[src/rtl/netlist_bist_pkg.sv]
// Shared types, default polynomials and next-state helpers for the netlist BIST sequencer.
// Latency: none (types and pure functions). Backpressure: none.
package netlist_bist_pkg;

  localparam int IN_W  = 16;
  localparam int OUT_W = 23;

  localparam logic [IN_W-1:0]  LFSR_POLY_DEF = 16'hB400;
  localparam logic [OUT_W-1:0] MISR_POLY_DEF = 23'h420000;

  typedef enum logic [1:0] {
    ST_IDLE,
    ST_APPLY,
    ST_CAPTURE,
    ST_DONE
  } bist_state_t;

  // Galois shift-right form: the shifted-out bit folds the feedback mask back in.
  function automatic logic [IN_W-1:0] lfsr_next(input logic [IN_W-1:0] s,
                                                input logic [IN_W-1:0] poly);
    return (s >> 1) ^ (s[0] ? poly : '0);
  endfunction

  function automatic logic [OUT_W-1:0] misr_next(input logic [OUT_W-1:0] s,
                                                 input logic [OUT_W-1:0] d,
                                                 input logic [OUT_W-1:0] poly);
    return (s >> 1) ^ (s[0] ? poly : '0) ^ d;
  endfunction

endpackage

[src/rtl/bist_misr.sv]
// Width-generic Galois MISR compactor with synchronous clear and capture enable.
// Latency: 1 cycle per enabled capture. Backpressure: none; clear wins over enable.
module bist_misr #(
  parameter int             W    = 23,
  parameter logic [W-1:0]   POLY = '0
) (
  input  logic         clk,
  input  logic         rst,
  input  logic         clr,
  input  logic         en,
  input  logic [W-1:0] din,
  output logic [W-1:0] q
);

  always_ff @(posedge clk) begin
    if (rst || clr) begin
      q <= '0;
    end else if (en) begin
      q <= (q >> 1) ^ (q[0] ? POLY : '0) ^ din;
    end
  end

endmodule

[src/rtl/netlist_bist_sequencer.sv]
// LFSR-pattern / MISR-signature self-test sequencer for one combinational netlist.
// Latency: done NUM_PAT*(SETTLE_CYC+1)+1 cycles after start. Backpressure: start ignored while busy; abort wins.
// Optional trace ports are built when BIST_TRACE_EN is defined.
module netlist_bist_sequencer
  import netlist_bist_pkg::*;
#(
  parameter int                IN_W       = netlist_bist_pkg::IN_W,
  parameter int                OUT_W      = netlist_bist_pkg::OUT_W,
  parameter int                NUM_PAT    = 1024,
  parameter int                SETTLE_CYC = 1,
  parameter logic [IN_W-1:0]   LFSR_POLY  = LFSR_POLY_DEF,
  parameter logic [OUT_W-1:0]  MISR_POLY  = MISR_POLY_DEF
) (
  input  logic             clk,
  input  logic             rst,
  input  logic             start,
  input  logic             abort,
  input  logic [IN_W-1:0]  seed,
  input  logic [OUT_W-1:0] golden,
  output logic [IN_W-1:0]  dut_in,
  input  logic [OUT_W-1:0] dut_out,
  output logic             busy,
  output logic             done,
  output logic             pass,
  output logic [OUT_W-1:0] signature
`ifdef BIST_TRACE_EN
  ,
  output logic             trace_valid,
  output logic [IN_W-1:0]  trace_pat,
  output logic [OUT_W-1:0] trace_rsp
`endif
);

  bist_state_t     state_q, state_d;
  logic [IN_W-1:0] lfsr_q;
  logic [IN_W-1:0] lfsr_nxt;
  logic [IN_W-1:0] seed_eff;
  logic [15:0]     cnt_q;
  logic [3:0]      settle_q;
  logic            accept;
  logic            last_pat;
  logic            settle_end;

  assign accept     = start && !abort && (state_q == ST_IDLE || state_q == ST_DONE);
  assign last_pat   = (cnt_q == 16'(NUM_PAT - 1));
  assign settle_end = (settle_q == 4'(SETTLE_CYC - 1));
  assign seed_eff   = (seed == '0) ? IN_W'(1) : seed;
  assign lfsr_nxt   = lfsr_next(lfsr_q, LFSR_POLY);

  always_ff @(posedge clk) begin
    if (rst) begin
      state_q <= ST_IDLE;
    end else begin
      state_q <= state_d;
    end
  end

  always_comb begin
    state_d = state_q;
    case (state_q)
      ST_IDLE, ST_DONE: if (accept)     state_d = ST_APPLY;
      ST_APPLY:         if (settle_end) state_d = ST_CAPTURE;
      ST_CAPTURE:       state_d = last_pat ? ST_DONE : ST_APPLY;
      default:          state_d = ST_IDLE;
    endcase
    if (abort) state_d = ST_IDLE;
  end

  // dut_in is loaded together with the LFSR so the pattern is stable for the whole APPLY window.
  always_ff @(posedge clk) begin
    if (rst) begin
      lfsr_q   <= '0;
      cnt_q    <= '0;
      settle_q <= '0;
      dut_in   <= '0;
    end else if (accept) begin
      lfsr_q   <= seed_eff;
      dut_in   <= seed_eff;
      cnt_q    <= '0;
      settle_q <= '0;
    end else if (!abort) begin
      if (state_q == ST_APPLY) begin
        settle_q <= settle_end ? 4'd0 : settle_q + 4'd1;
      end
      if (state_q == ST_CAPTURE) begin
        lfsr_q <= lfsr_nxt;
        cnt_q  <= cnt_q + 16'd1;
        if (!last_pat) dut_in <= lfsr_nxt;
      end
    end
  end

  bist_misr #(
    .W    (OUT_W),
    .POLY (MISR_POLY)
  ) u_misr (
    .clk (clk),
    .rst (rst),
    .clr (abort || accept),
    .en  (state_q == ST_CAPTURE),
    .din (dut_out),
    .q   (signature)
  );

  assign busy = (state_q == ST_APPLY) || (state_q == ST_CAPTURE);
  assign done = (state_q == ST_DONE);
  assign pass = done && (signature == golden);

`ifdef BIST_TRACE_EN
  assign trace_valid = (state_q == ST_CAPTURE);
  assign trace_pat   = trace_valid ? dut_in  : '0;
  assign trace_rsp   = trace_valid ? dut_out : '0;
`endif

endmodule
[config.mk]
export PLATFORM = asap7
export DESIGN_NAME = netlist_bist_sequencer
export DESIGN_NICKNAME = d
export VERILOG_FILES = /design/src/rtl/netlist_bist_pkg.sv /design/src/rtl/bist_misr.sv /design/src/rtl/netlist_bist_sequencer.sv
export SDC_FILE = /design/constraint.sdc
export NUM_CORES = 1
export LEC_CHECK = 0
export ABC_AREA = 1
export BUFFER_PORTS_ARGS = -buffer_cell BUFx4_ASAP7_75t_R
export CORE_UTILIZATION = 55
export CORNER = WC
export CTS_CLUSTER_DIAMETER = 20
export DETAILED_ROUTE_END_ITERATION = 12
export PLACE_DENSITY = 0.81
export SLEW_MARGIN = 10
export SYNTH_ARGS = -nofsm -noshare
export SYNTH_HDL_FRONTEND = slang
export SYNTH_SLANG_ARGS = --single-unit
[constraint.sdc]
# times in ps, capacitances in fF
create_clock -name clk -period 670 [get_ports clk]
set_input_delay 201 -clock clk [delete_from_list [all_inputs] [get_ports clk]]
set_output_delay 201 -clock clk [all_outputs]
set_load 5 [all_outputs]
After elaboration in Yosys (flattened, before gate mapping)
Cells that the tools add are included.

word-level totals
  bits in latches = 0
  bits in writable memories = 0
  memories = 0
  logic and storage cells = 56
  ROM bits = 0
  input port bits = 66
  output and inout port bits = 42
  register bits = 77

cells by class
  eq/ne operators = 9
  bitwise gates (word level) = 4
  div/mod/pow operators = 0
  shift operators = 0
  $lt $le $gt $ge = 0
  reduce and logical (&&, ||, !) cells = 20
  multiplexer cells = 15
  $mul = 0
  $add $sub $neg = 2

operators by type and width
  kind                                             number
  2-to-1 mux 16 bit                                9
  == test 23 bit                                   1
  2-to-1 mux 23 bit                                1
  bitwise XOR 22 x 23 -> 23 bit                    1
  bitwise XOR 23 bit                               1
  adder 16 x 1 -> 16 bit, second input constant    1
  == test 16 x 10 -> 1 bit, second input constant  1
  zero test 16 bit                                 1
  bitwise XOR 15 x 16 -> 16 bit                    1
  AND reduction 2 bit                              4
  2-to-1 mux 2 bit                                 3
  != test 2 bit, second input constant             3
  one-hot mux 2 bit (3 select lines)               1
  OR reduction 2 bit                               3
  adder 4 x 1 -> 4 bit, second input constant      1
  == test 2 bit, second input constant             2
  zero test 4 bit                                  1
  logical OR 1 bit                                 4
  2-to-1 mux 4 bit                                 1
  logical AND 1 bit                                3
  AND reduction 3 bit                              1
  == test 2 x 1 -> 1 bit, second input constant    1
  zero test 2 bit                                  1
  != test 2 x 1 -> 1 bit, second input constant    1
  other kinds (3)                                  3

Logic depth before layout (Yosys ltp)
Gate-level depths: netlist (run 1).

  word-level depth = 6
  depth in mapped cells = 10
  gate-level depth less buffers = 8

Hierarchy
Synthesis (run 1) repeated with hierarchy kept, for this count alone.

unflattened totals
  cells, all modules = 553
  area, all modules = 69.794 µm²

by module, submodules not included
  module                  sequential area each (µm²)  cells an instance  area each (µm²)  times used
  netlist_bist_sequencer  15.746                      427                52.065           1
  bist_misr               6.707                       126                17.729           1

Worst setup path after synthesis (run 1)
OpenSTA, ideal clock, no wires.

  path kind = input to output
  start = in golden[2]
  end = out pass
  data required time = 469.0 ps
  cell stages on the path = 4
  arrival time = 354.0 ps
  path buffers = 0
  setup slack = 115.0 ps
  cells stage by stage = XOR2x2 -> AND4x1 -> NAND2x1 -> NOR3x1

on the way
  word-level cells in the longest chain between the ends = 2

ends and longest elaborated chain
  what               line                           text
  from (decl)        netlist_bist_sequencer.sv:19   input logic [OUT_W-1:0] golden,
  == test 23 bit     netlist_bist_sequencer.sv:107  assign pass = done && (signature == golden);
  logical AND 1 bit  netlist_bist_sequencer.sv:107
  to (decl)          netlist_bist_sequencer.sv:24   output logic pass,

Every way passes these cells.

Worst setup path after layout (run 1)
  start = reg state_q[1]
  end = out pass

on the way
  word-level cells in the longest chain between the ends = 2

ends and longest elaborated chain
  what                    line                           text
  from (decl)             netlist_bist_sequencer.sv:34   bist_state_t state_q, state_d;
  from (signal assigned)  netlist_bist_sequencer.sv:54   state_q <= state_d;
  == test 2 bit           netlist_bist_sequencer.sv:106  assign done = (state_q == ST_DONE);
  logical AND 1 bit       netlist_bist_sequencer.sv:107

Every way passes these cells.

==> results of run 1 <==
[final timing paths]
kind	startpoint	to	slack [ps]	cells past startpoint
min reg2reg	cnt_q[9]	cnt_q[9]	81	1
max	state_q[1]	pass	31	6
max reg2reg	state_q[0]	dut_in[12]	191	8
min	cnt_q[9]	cnt_q[9]	81	1
[state kept, by name (all words and copies together), names as in the netlist]
name,count
u_misr.q,23
settle_q,4
lfsr_q,16
dut_in,16
cnt_q,16
state_q,2
[logic make-up (layout without fill, tap and decap cells)]
kind of cell / after synthesis / count (layout) / synth area share [%]
simple gates: 166 / 166 / 25.0
buf+inv: 120 / 223 / 9.98
flops: 77 / 77 / 33.4
compound gates: 157 / 157 / 29.9
xor+xnor: 7 / 7 / 1.67
[worst max-delay path: stages, from the launching register on]
cell and delay [ps]:
DFFHQNx2 132, NOR2x1 44, OA21x2 43, AND4x1 45
NAND2x1 18, NOR3x1 17, BUFx4 44
[cells in the final DEF (no fill, tap or decap), types with 3 or more instances in the layout]
master,count
NOR3x1,6
AO21x1,7
INVx1,89
AOI21x1,33
INVx2,3
AND4x1,7
NOR2x2,5
OA21x2,32
NAND3x1,9
DFFHQNx1,76
AND2x2,7
XOR2x2,5
AND3x2,8
AND3x1,30
NAND2x1,38
AOI211x1,26
OR3x1,3
NOR2x1,49
INVx3,5
OAI21x1,23
BUFx4,116
AOI22x1,29
OA22x2,4
[power breakdown]
part,leakage (nW),switching [mW],internal (mW)
logic,797,0.0224,0.0212
clock network,36.3,0.0410,0.0382
registers,201,0.00314,0.112
total,1030,0.0665,0.171
[final cells by class]
class                      count  area, sq um
sequential                    77         22.5
timing repair buffer         110         11.2
tap                           80         2.33
multi-input combinational    330         38.0
clock buffer                  12         1.59
fill                         623         38.5
inverter                      97         4.43
clock inverter                 4        0.437
[routing by layer]
layer / vias up / part of all wire [%] / GRT usage (%)
M1: 1948 / - / -
M6: 0 / 0 / 0
M4: 79 / 8.8 / 2.67
M7: - / 0 / 0
M5: 2 / 5.5 / 4.06
M2: 2557 / 38 / 22.3
M3: 240 / 47 / 19.2
[through the flow]
step	cell area [sq um]	util (%)	hold slack, ps	cells
after detailed placement	78.5	65.9	80.9	694
after floorplan	67.2	-	77.1	527
after global placement	78.5	65.9	79.3	694
final	80.5	67.7	80.7	710
after global routing	80.5	67.7	84.3	710
after CTS	80.5	67.6	80.7	710
==> impl_results.md, run 1 <==
* Status: completed
* Worst Hold Class: register to register
* Wire length on M2 at 509 microns
* CTS resizes at 0
* Critical Path RT at 469 ps
* Area leader, netlist: DFFHQNx1
* Post-synth top cells: 90 x INVx1, 77 x DFFHQNx1, 49 x NOR2x1
* N_diodes at 0
* Period minus WS final at 639 ps
* Most frequent cell after synthesis: INVx1
* Sink Count at 77
* Global-route wire length before repair at 2160 microns
* Routed vias/inst at 6.80
* Hold Buf Count CTS at 0
* Final Setup Violations at 0
* Max Fclk at 1.56 GHz
* Worst setup margin at 30.8 ps
* GRT overflow at 0
* Worst-Margin Slew at 229 ps
* Core region area at 119 sq um
* Syn Inst Count at 527
* Vias at 4826
* WL final at 1320 microns
* Yosys reg bits at 77
* Slew Viols, Final at 0
* Die Span Y at 13.1 microns
* Post-synth top flop: DFFHQNx1
* Vias in the first global route at 4794
* Yosys cell types at 32
* Critical Path AT at 438 ps
* Total Power at 239 uW
* WL M3 at 622 microns
* Seq/Total Area, Yosys at 33.4%
* Worst setup EP type: output pin
* Largest net degree at the start of global routing at 30
* RSZ-0062 raised after global routing: no
* Worst VDD drop at 1.99 mV
* Synth area leaders: DFFHQNx1 33%, AOI211x1 6.8%, NOR2x1 6.4%
* Max_cap viols at 0
* Pre-CTS setup slack at 55.2 ps
* Layout Nets at 691
* Crit share post-route at 95.4%
* Mapped cell area at 67.2 sq um
* DR WL/cell at 1.86 microns
* Clock skew at 7.75 ps
* Synth top area share at 33.4%
* Pre-antenna DRT Iters at 3
* Cell row count at 40
* I/O Buffers at 107
* I/O pin total at 108
* Post-route ant nets at 0
* Syn Nets at 593
* Synth warnings at 1
* Clk slew on worst S/H paths at 40 ps
* Leakage Power at 1030 nW
* Die area at 170 sq um
* Clock Latency Late Sink at 96 ps
* Startpoint Class: register
* Post-CTS Setup Bufs at 0
* Dpl hpwl at 1020 microns
* Layout area overhead at 19.8%
* Initial Util at 56.5%
* Drt drc at 0
* GP Congestion at 0.524
* GRT Total Usage at 9.86%
* Async SR Flop Fraction at 0%
* Mapped Avg Cell Area at 0.127 sq um
* CTS root buf: BUFx4
* CTS Buf Count at 9
* 1st-iter DRT viols at 84
* WL M4 at 117 microns
* Maximum fanout along the worst path at 5
* TritonCTS clock tree: built
* Cell Pwr Density at 2960 nW/um^2
* Slew HR at 28.5%
* Die X at 13.1 microns
* Share of cells above drive strength 1 at 32.5%
* Final Hold Fails at 0
* Maximum buffer depth of the clock tree at 2
* Setup_tns at 0 ps
* Htree depth at 3
* WS Path Type: register to output pin
(Power assumes the default switching activity.)
==> inputs of run 2 (changes only) <==
CTS_BUF_LIST = BUFx8_ASAP7_75t_R   (was not set)
==> run 2 against run 1 <==
Net effect: largest cell class unchanged; core utilization rose by 0.34 points; count of clock-buffer cells in the layout fell by 1; largest power group unchanged; sequential power barely moved.
==> impl_results.md, run 2 (synthesis results as in run 1) <==
* Status: completed
* Slew Viols, Final at 0
* Drt drc at 0
* Max_cap viols at 0
* GRT Total Usage at 9.82%
* Initial Util at 56.5%
* Die Span Y at 13.1 microns
* Core region area at 119 sq um
* Finished Cell Area at 80.9 sq um
* Final Setup Violations at 0
* GRT overflow at 0
* Hold_ws at 80.6 ps
* CTS Buf Count at 9
* Die X at 13.1 microns
* Most common cell after layout, fill and taps aside: BUFx4
* Max Fclk at 1.59 GHz
* Post-CTS Setup Bufs at 0
* Maximum buffer depth of the clock tree at 2
* M3 Track Usage GR at 19.5%
* Period minus WS final at 627 ps
* Post-Place Cell Area at 78.5 sq um
* Vias at 4812
* Leakage Power at 1040 nW
* Setup_tns at 0 ps
* TritonCTS clock tree: built
* Worst Hold Class: register to register
* Htree depth at 3
* Reg with most FFs: u_misr.q
* Critical path's largest stage delay at 131 ps
* Slew HR at 29.9%
* Vias in the first global route at 4800
* GP Congestion at 0.524
* CTS root buf: BUFx8
* Cell row count at 40
* Global-route wire length before repair at 2170 microns
* Clock skew at 5.75 ps
* Worst-Margin Slew at 224 ps
* Sink Count at 77
* Worst setup EP type: output pin
* WS Path Type: register to output pin
* N_diodes at 0
* R2R cell count at 8
* CTS resizes at 0
* Maximum fanout along the worst path at 5
* Finished Layout Cells at 710
* Cell count after placement at 694
* Share of cells above drive strength 1 at 32.4%
* Crit share post-route at 93.6%
* Post-route ant nets at 0
* Cells along the critical path: NOR2x1 > OA21x2 > AND4x1 > NAND2x1 > NOR3x1 > BUFx4
* Dpl hpwl at 1020 microns
* Grt M4 use at 3.02%
* Pre-antenna DRT Iters at 3
* Hold Buf Count CTS at 0
* RSZ-0062 raised after global routing: no
* Layout area overhead at 20.4%
* Most frequent cells in the layout: 107 x BUFx4, 89 x INVx1, 77 x DFFHQNx1
* Die area at 170 sq um
* CP top delay family: flip-flops
* 1st-iter DRT viols at 82
* WL final at 1330 microns
* Critical Path RT at 469 ps
* Hold depth at 1
* WP depth at 6
* DR WL/cell at 1.87 microns
* Clk slew on worst S/H paths at 26 ps
* Largest register FFs at 23
* Filler cells at 629
* Startpoint Class: register
* Busiest grt layer: M2
* I/O Buffers at 107
* Critical Path AT at 426 ps
* Routed vias/inst at 6.78
* Grt M2 use at 22.3%
* Slowest cell on crit path: DFFHQNx1
* Layout Nets at 691
* Crit path buffers/inverters at 1
* Worst VDD drop at 2.17 mV
* Largest net degree at the start of global routing at 30
* Clock Latency Late Sink at 79 ps
* I/O pin total at 108
* Final Hold Fails at 0
* Cell Pwr Density at 3090 nW/um^2
==> run 2: cell count changes in the layout (fill, tap and decap cells not counted), sizes merged <==
cell  previous run  this run
BUF            122       121
INV            101       102
==> run 2: cell type report <==
| type | count | area [sq um] | area share, % |
|---|---|---|---|
| Timing Repair Buffer | 110 | 11.2 | 13.9 |
| Clock buffer | 11 | 1.92 | 2.38 |
| Tap cell | 80 | 2.33 | 2.88 |
| Multi-Input combinational cell | 330 | 38.0 | 47.0 |
| Inverter | 97 | 4.43 | 5.48 |
| Sequential cell | 77 | 22.5 | 27.8 |
| Clock inverter | 5 | 0.525 | 0.649 |
==> run 2: metrics by stage <==
stage	total power, mW	setup WS, ps	util [%]
3_5_place_dp	0.164	55.2	65.9
5_1_grt	0.256	23.6	68.0
3_3_place_gp	0.163	54.6	65.9
2_1_floorplan	0.149	115	-
6_report	0.250	42.6	68.0
4_1_cts	0.251	40.0	68.0
==> run 2: path summary, 6_finish.rpt <==
check | startpoint | slack [ps] | end
max | state_q[1] | 43 | pass
min | cnt_q[9] | 81 | cnt_q[9]
min reg2reg | cnt_q[9] | 81 | cnt_q[9]
max reg2reg | state_q[0] | 191 | dut_in[8]
==> run 2: where the power goes <==
part           leakage (nW)  switching (mW)  total, mW  internal (mW)
Combinational           797          0.0223     0.0443         0.0212
Sequential              201         0.00315      0.116          0.112
Clock                  45.5          0.0423     0.0898         0.0474
==> run 2: per-layer routing <==
| metal | routed length (microns) | share of wire, % | vias to the layer above |
|---|---|---|---|
| M1 | - | - | 1948 |
| M2 | 504 | 38 | 2545 |
| M3 | 625 | 47 | 247 |
| M4 | 131 | 9.9 | 72 |
| M5 | 66 | 5.0 | 0 |
| M6 | 0 | 0 | 0 |
| M7 | 0 | 0 | - |
==> inputs of run 3 (changes only) <==
BUFFER_PORTS_ARGS = -buffer_cell BUFx2_ASAP7_75t_R   (was -buffer_cell BUFx4_ASAP7_75t_R)
==> run 3 against run 2 <==
Net effect: total power decreased by 4.8%; largest power group unchanged; highest routed layer unchanged; register-to-register slack got worse by 8 ps; sequential power about the same; final cell count unchanged; count of clock-buffer cells in the layout decreased by 2; core utilization decreased by 2.5 points.
==> impl_results.md, run 3 (synthesis results as in run 1) <==
* 1st-iter DRT viols at 114
* Vias in the first global route at 4857
* Filler cells at 609
* N_diodes at 0
* Pre-antenna DRT Iters at 2
* Die Span Y at 13.1 microns
* Int Pwr at 169 uW
* Most frequent cells in the layout: 109 x BUFx2, 90 x INVx1, 77 x DFFHQNx1
* Final Setup Violations at 0
* Routed vias/inst at 6.92
* Flop pwr share at 48.7%
* Share of cells above drive strength 1 at 32.2%
* Hold Buf Count CTS at 0
* Busiest grt layer: M2
* Clk slew on worst S/H paths at 25 ps
* Max_cap viols at 0
* Htree depth at 3
* Vias at 4912
* Layout area overhead at 16.0%
* Global-route wire length before repair at 2160 microns
* Startpoint Class: register
* Largest net degree at the start of global routing at 30
* Grt M2 use at 21.1%
* Post-CTS Setup Bufs at 0
* Cell row count at 40
* RSZ-0062 raised after global routing: no
* Drt drc at 0
* M3 Track Usage GR at 19.9%
* Total Power at 238 uW
* Post-route ant nets at 0
* Clock Latency Late Sink at 77 ps
* GP Congestion at 0.537
* Clock skew at 4.70 ps
* Dpl hpwl at 1010 microns
* GRT overflow at 0
* Sink Count at 77
* Max Fclk at 1.61 GHz
* WS Path Type: register to output pin
* Period minus WS final at 620 ps
* FF/Latch Area at 22.5 sq um
* I/O Buffers at 107
* Status: completed
* Critical Path RT at 469 ps
* CTS resizes at 0
* Maximum buffer depth of the clock tree at 2
* Worst-Margin Slew at 225 ps
* Final Hold Fails at 0
* Grt M4 use at 3.05%
* Switching Share at 28.4%
* Slew Viols, Final at 0
* CTS Buf Count at 9
* Core region area at 119 sq um
* Setup_tns at 0 ps
* Most common cell after layout, fill and taps aside: BUFx2
* Cell Pwr Density at 3050 nW/um^2
* Slew HR at 29.8%
* Critical Path AT at 419 ps
* Maximum fanout along the worst path at 5
* DR WL/cell at 1.87 microns
* Largest register FFs at 23
* I/O pin total at 108
* GRT Total Usage at 9.72%
* Area occupied by multi-input gates at 38.0 sq um
* Clock share of power at 34.4%
* Initial Util at 56.5%
* Die X at 13.1 microns
* Worst VDD drop at 1.89 mV
* Worst setup EP type: output pin
* Die area at 170 sq um
* P_sw at 67.7 uW
* Layout Nets at 691
* Comb pwr share at 16.9%
* Reg with most FFs: u_misr.q
* TritonCTS clock tree: built
* Crit share post-route at 92.5%
* WL final at 1330 microns
* Worst Hold Class: register to register
* Leakage Power at 919 nW
* CTS root buf: BUFx8
[run 3: cell types whose count changed in the layout (fill, tap and decap cells not counted), sizes merged]
cell     previous run  this run
BUF               121       119
CKINVDC             0         2
[run 3: layout make-up]
class / count / share of cell area (%)
repair buffers: 110 / 10.4
multi-input cells: 330 / 48.8
clock inverters: 7 / 1.29
inverters: 97 / 5.69
well taps: 80 / 2.99
clock buffers: 9 / 2.02
flip-flops and latches: 77 / 28.8
[run 3: worst max-delay path: stages, from the launching register on]
cell and delay (ps):
DFFHQNx1 128, NOR2x1 46, OA21x2 43, AND4x1 45, NAND2x1 18, NOR3x1 17, BUFx2 44
[run 3: path summary, 6_finish.rpt]
check,from,end,slack [ps],cells past startpoint
setup / recovery,state_q[1],pass,50,6
hold / removal,cnt_q[9],cnt_q[9],82,1
setup reg to reg,state_q[0],u_misr.q[21],184,7
hold reg to reg,cnt_q[9],cnt_q[9],82,1
[run 3: power by group through the flow]
stage	Sequential, mW	Clock, mW	Combinational (mW)
6_report	0.116	0.0819	0.0402
3_3_place_gp	0.119	0	0.0397
5_1_grt	0.116	0.0865	0.0422
2_1_floorplan	0.119	0	0.0299
3_5_place_dp	0.119	0	0.0401
4_1_cts	0.116	0.0822	0.0403
[run 3: per-stage QoR]
step | util (%) | setup slack [ps] | instance area, sq um | hold WS, ps | std cells
6_report | 65.5 | 50.3 | 77.9 | 82.4 | 710
2_1_floorplan | - | 115 | 67.2 | 77.1 | 527
5_1_grt | 65.5 | 32.3 | 77.9 | 86.4 | 710
3_3_place_gp | 63.3 | 67.7 | 75.3 | 79.3 | 694
4_1_cts | 65.5 | 47.1 | 77.9 | 83.1 | 710
3_5_place_dp | 63.3 | 63.5 | 75.3 | 82.9 | 694
[run 3: per-layer routing]
metal	vias up	routed length, microns
M6	0	0
M4	72	141
M7	-	0
M3	278	640
M1	1948	-
M5	0	67
M2	2614	479
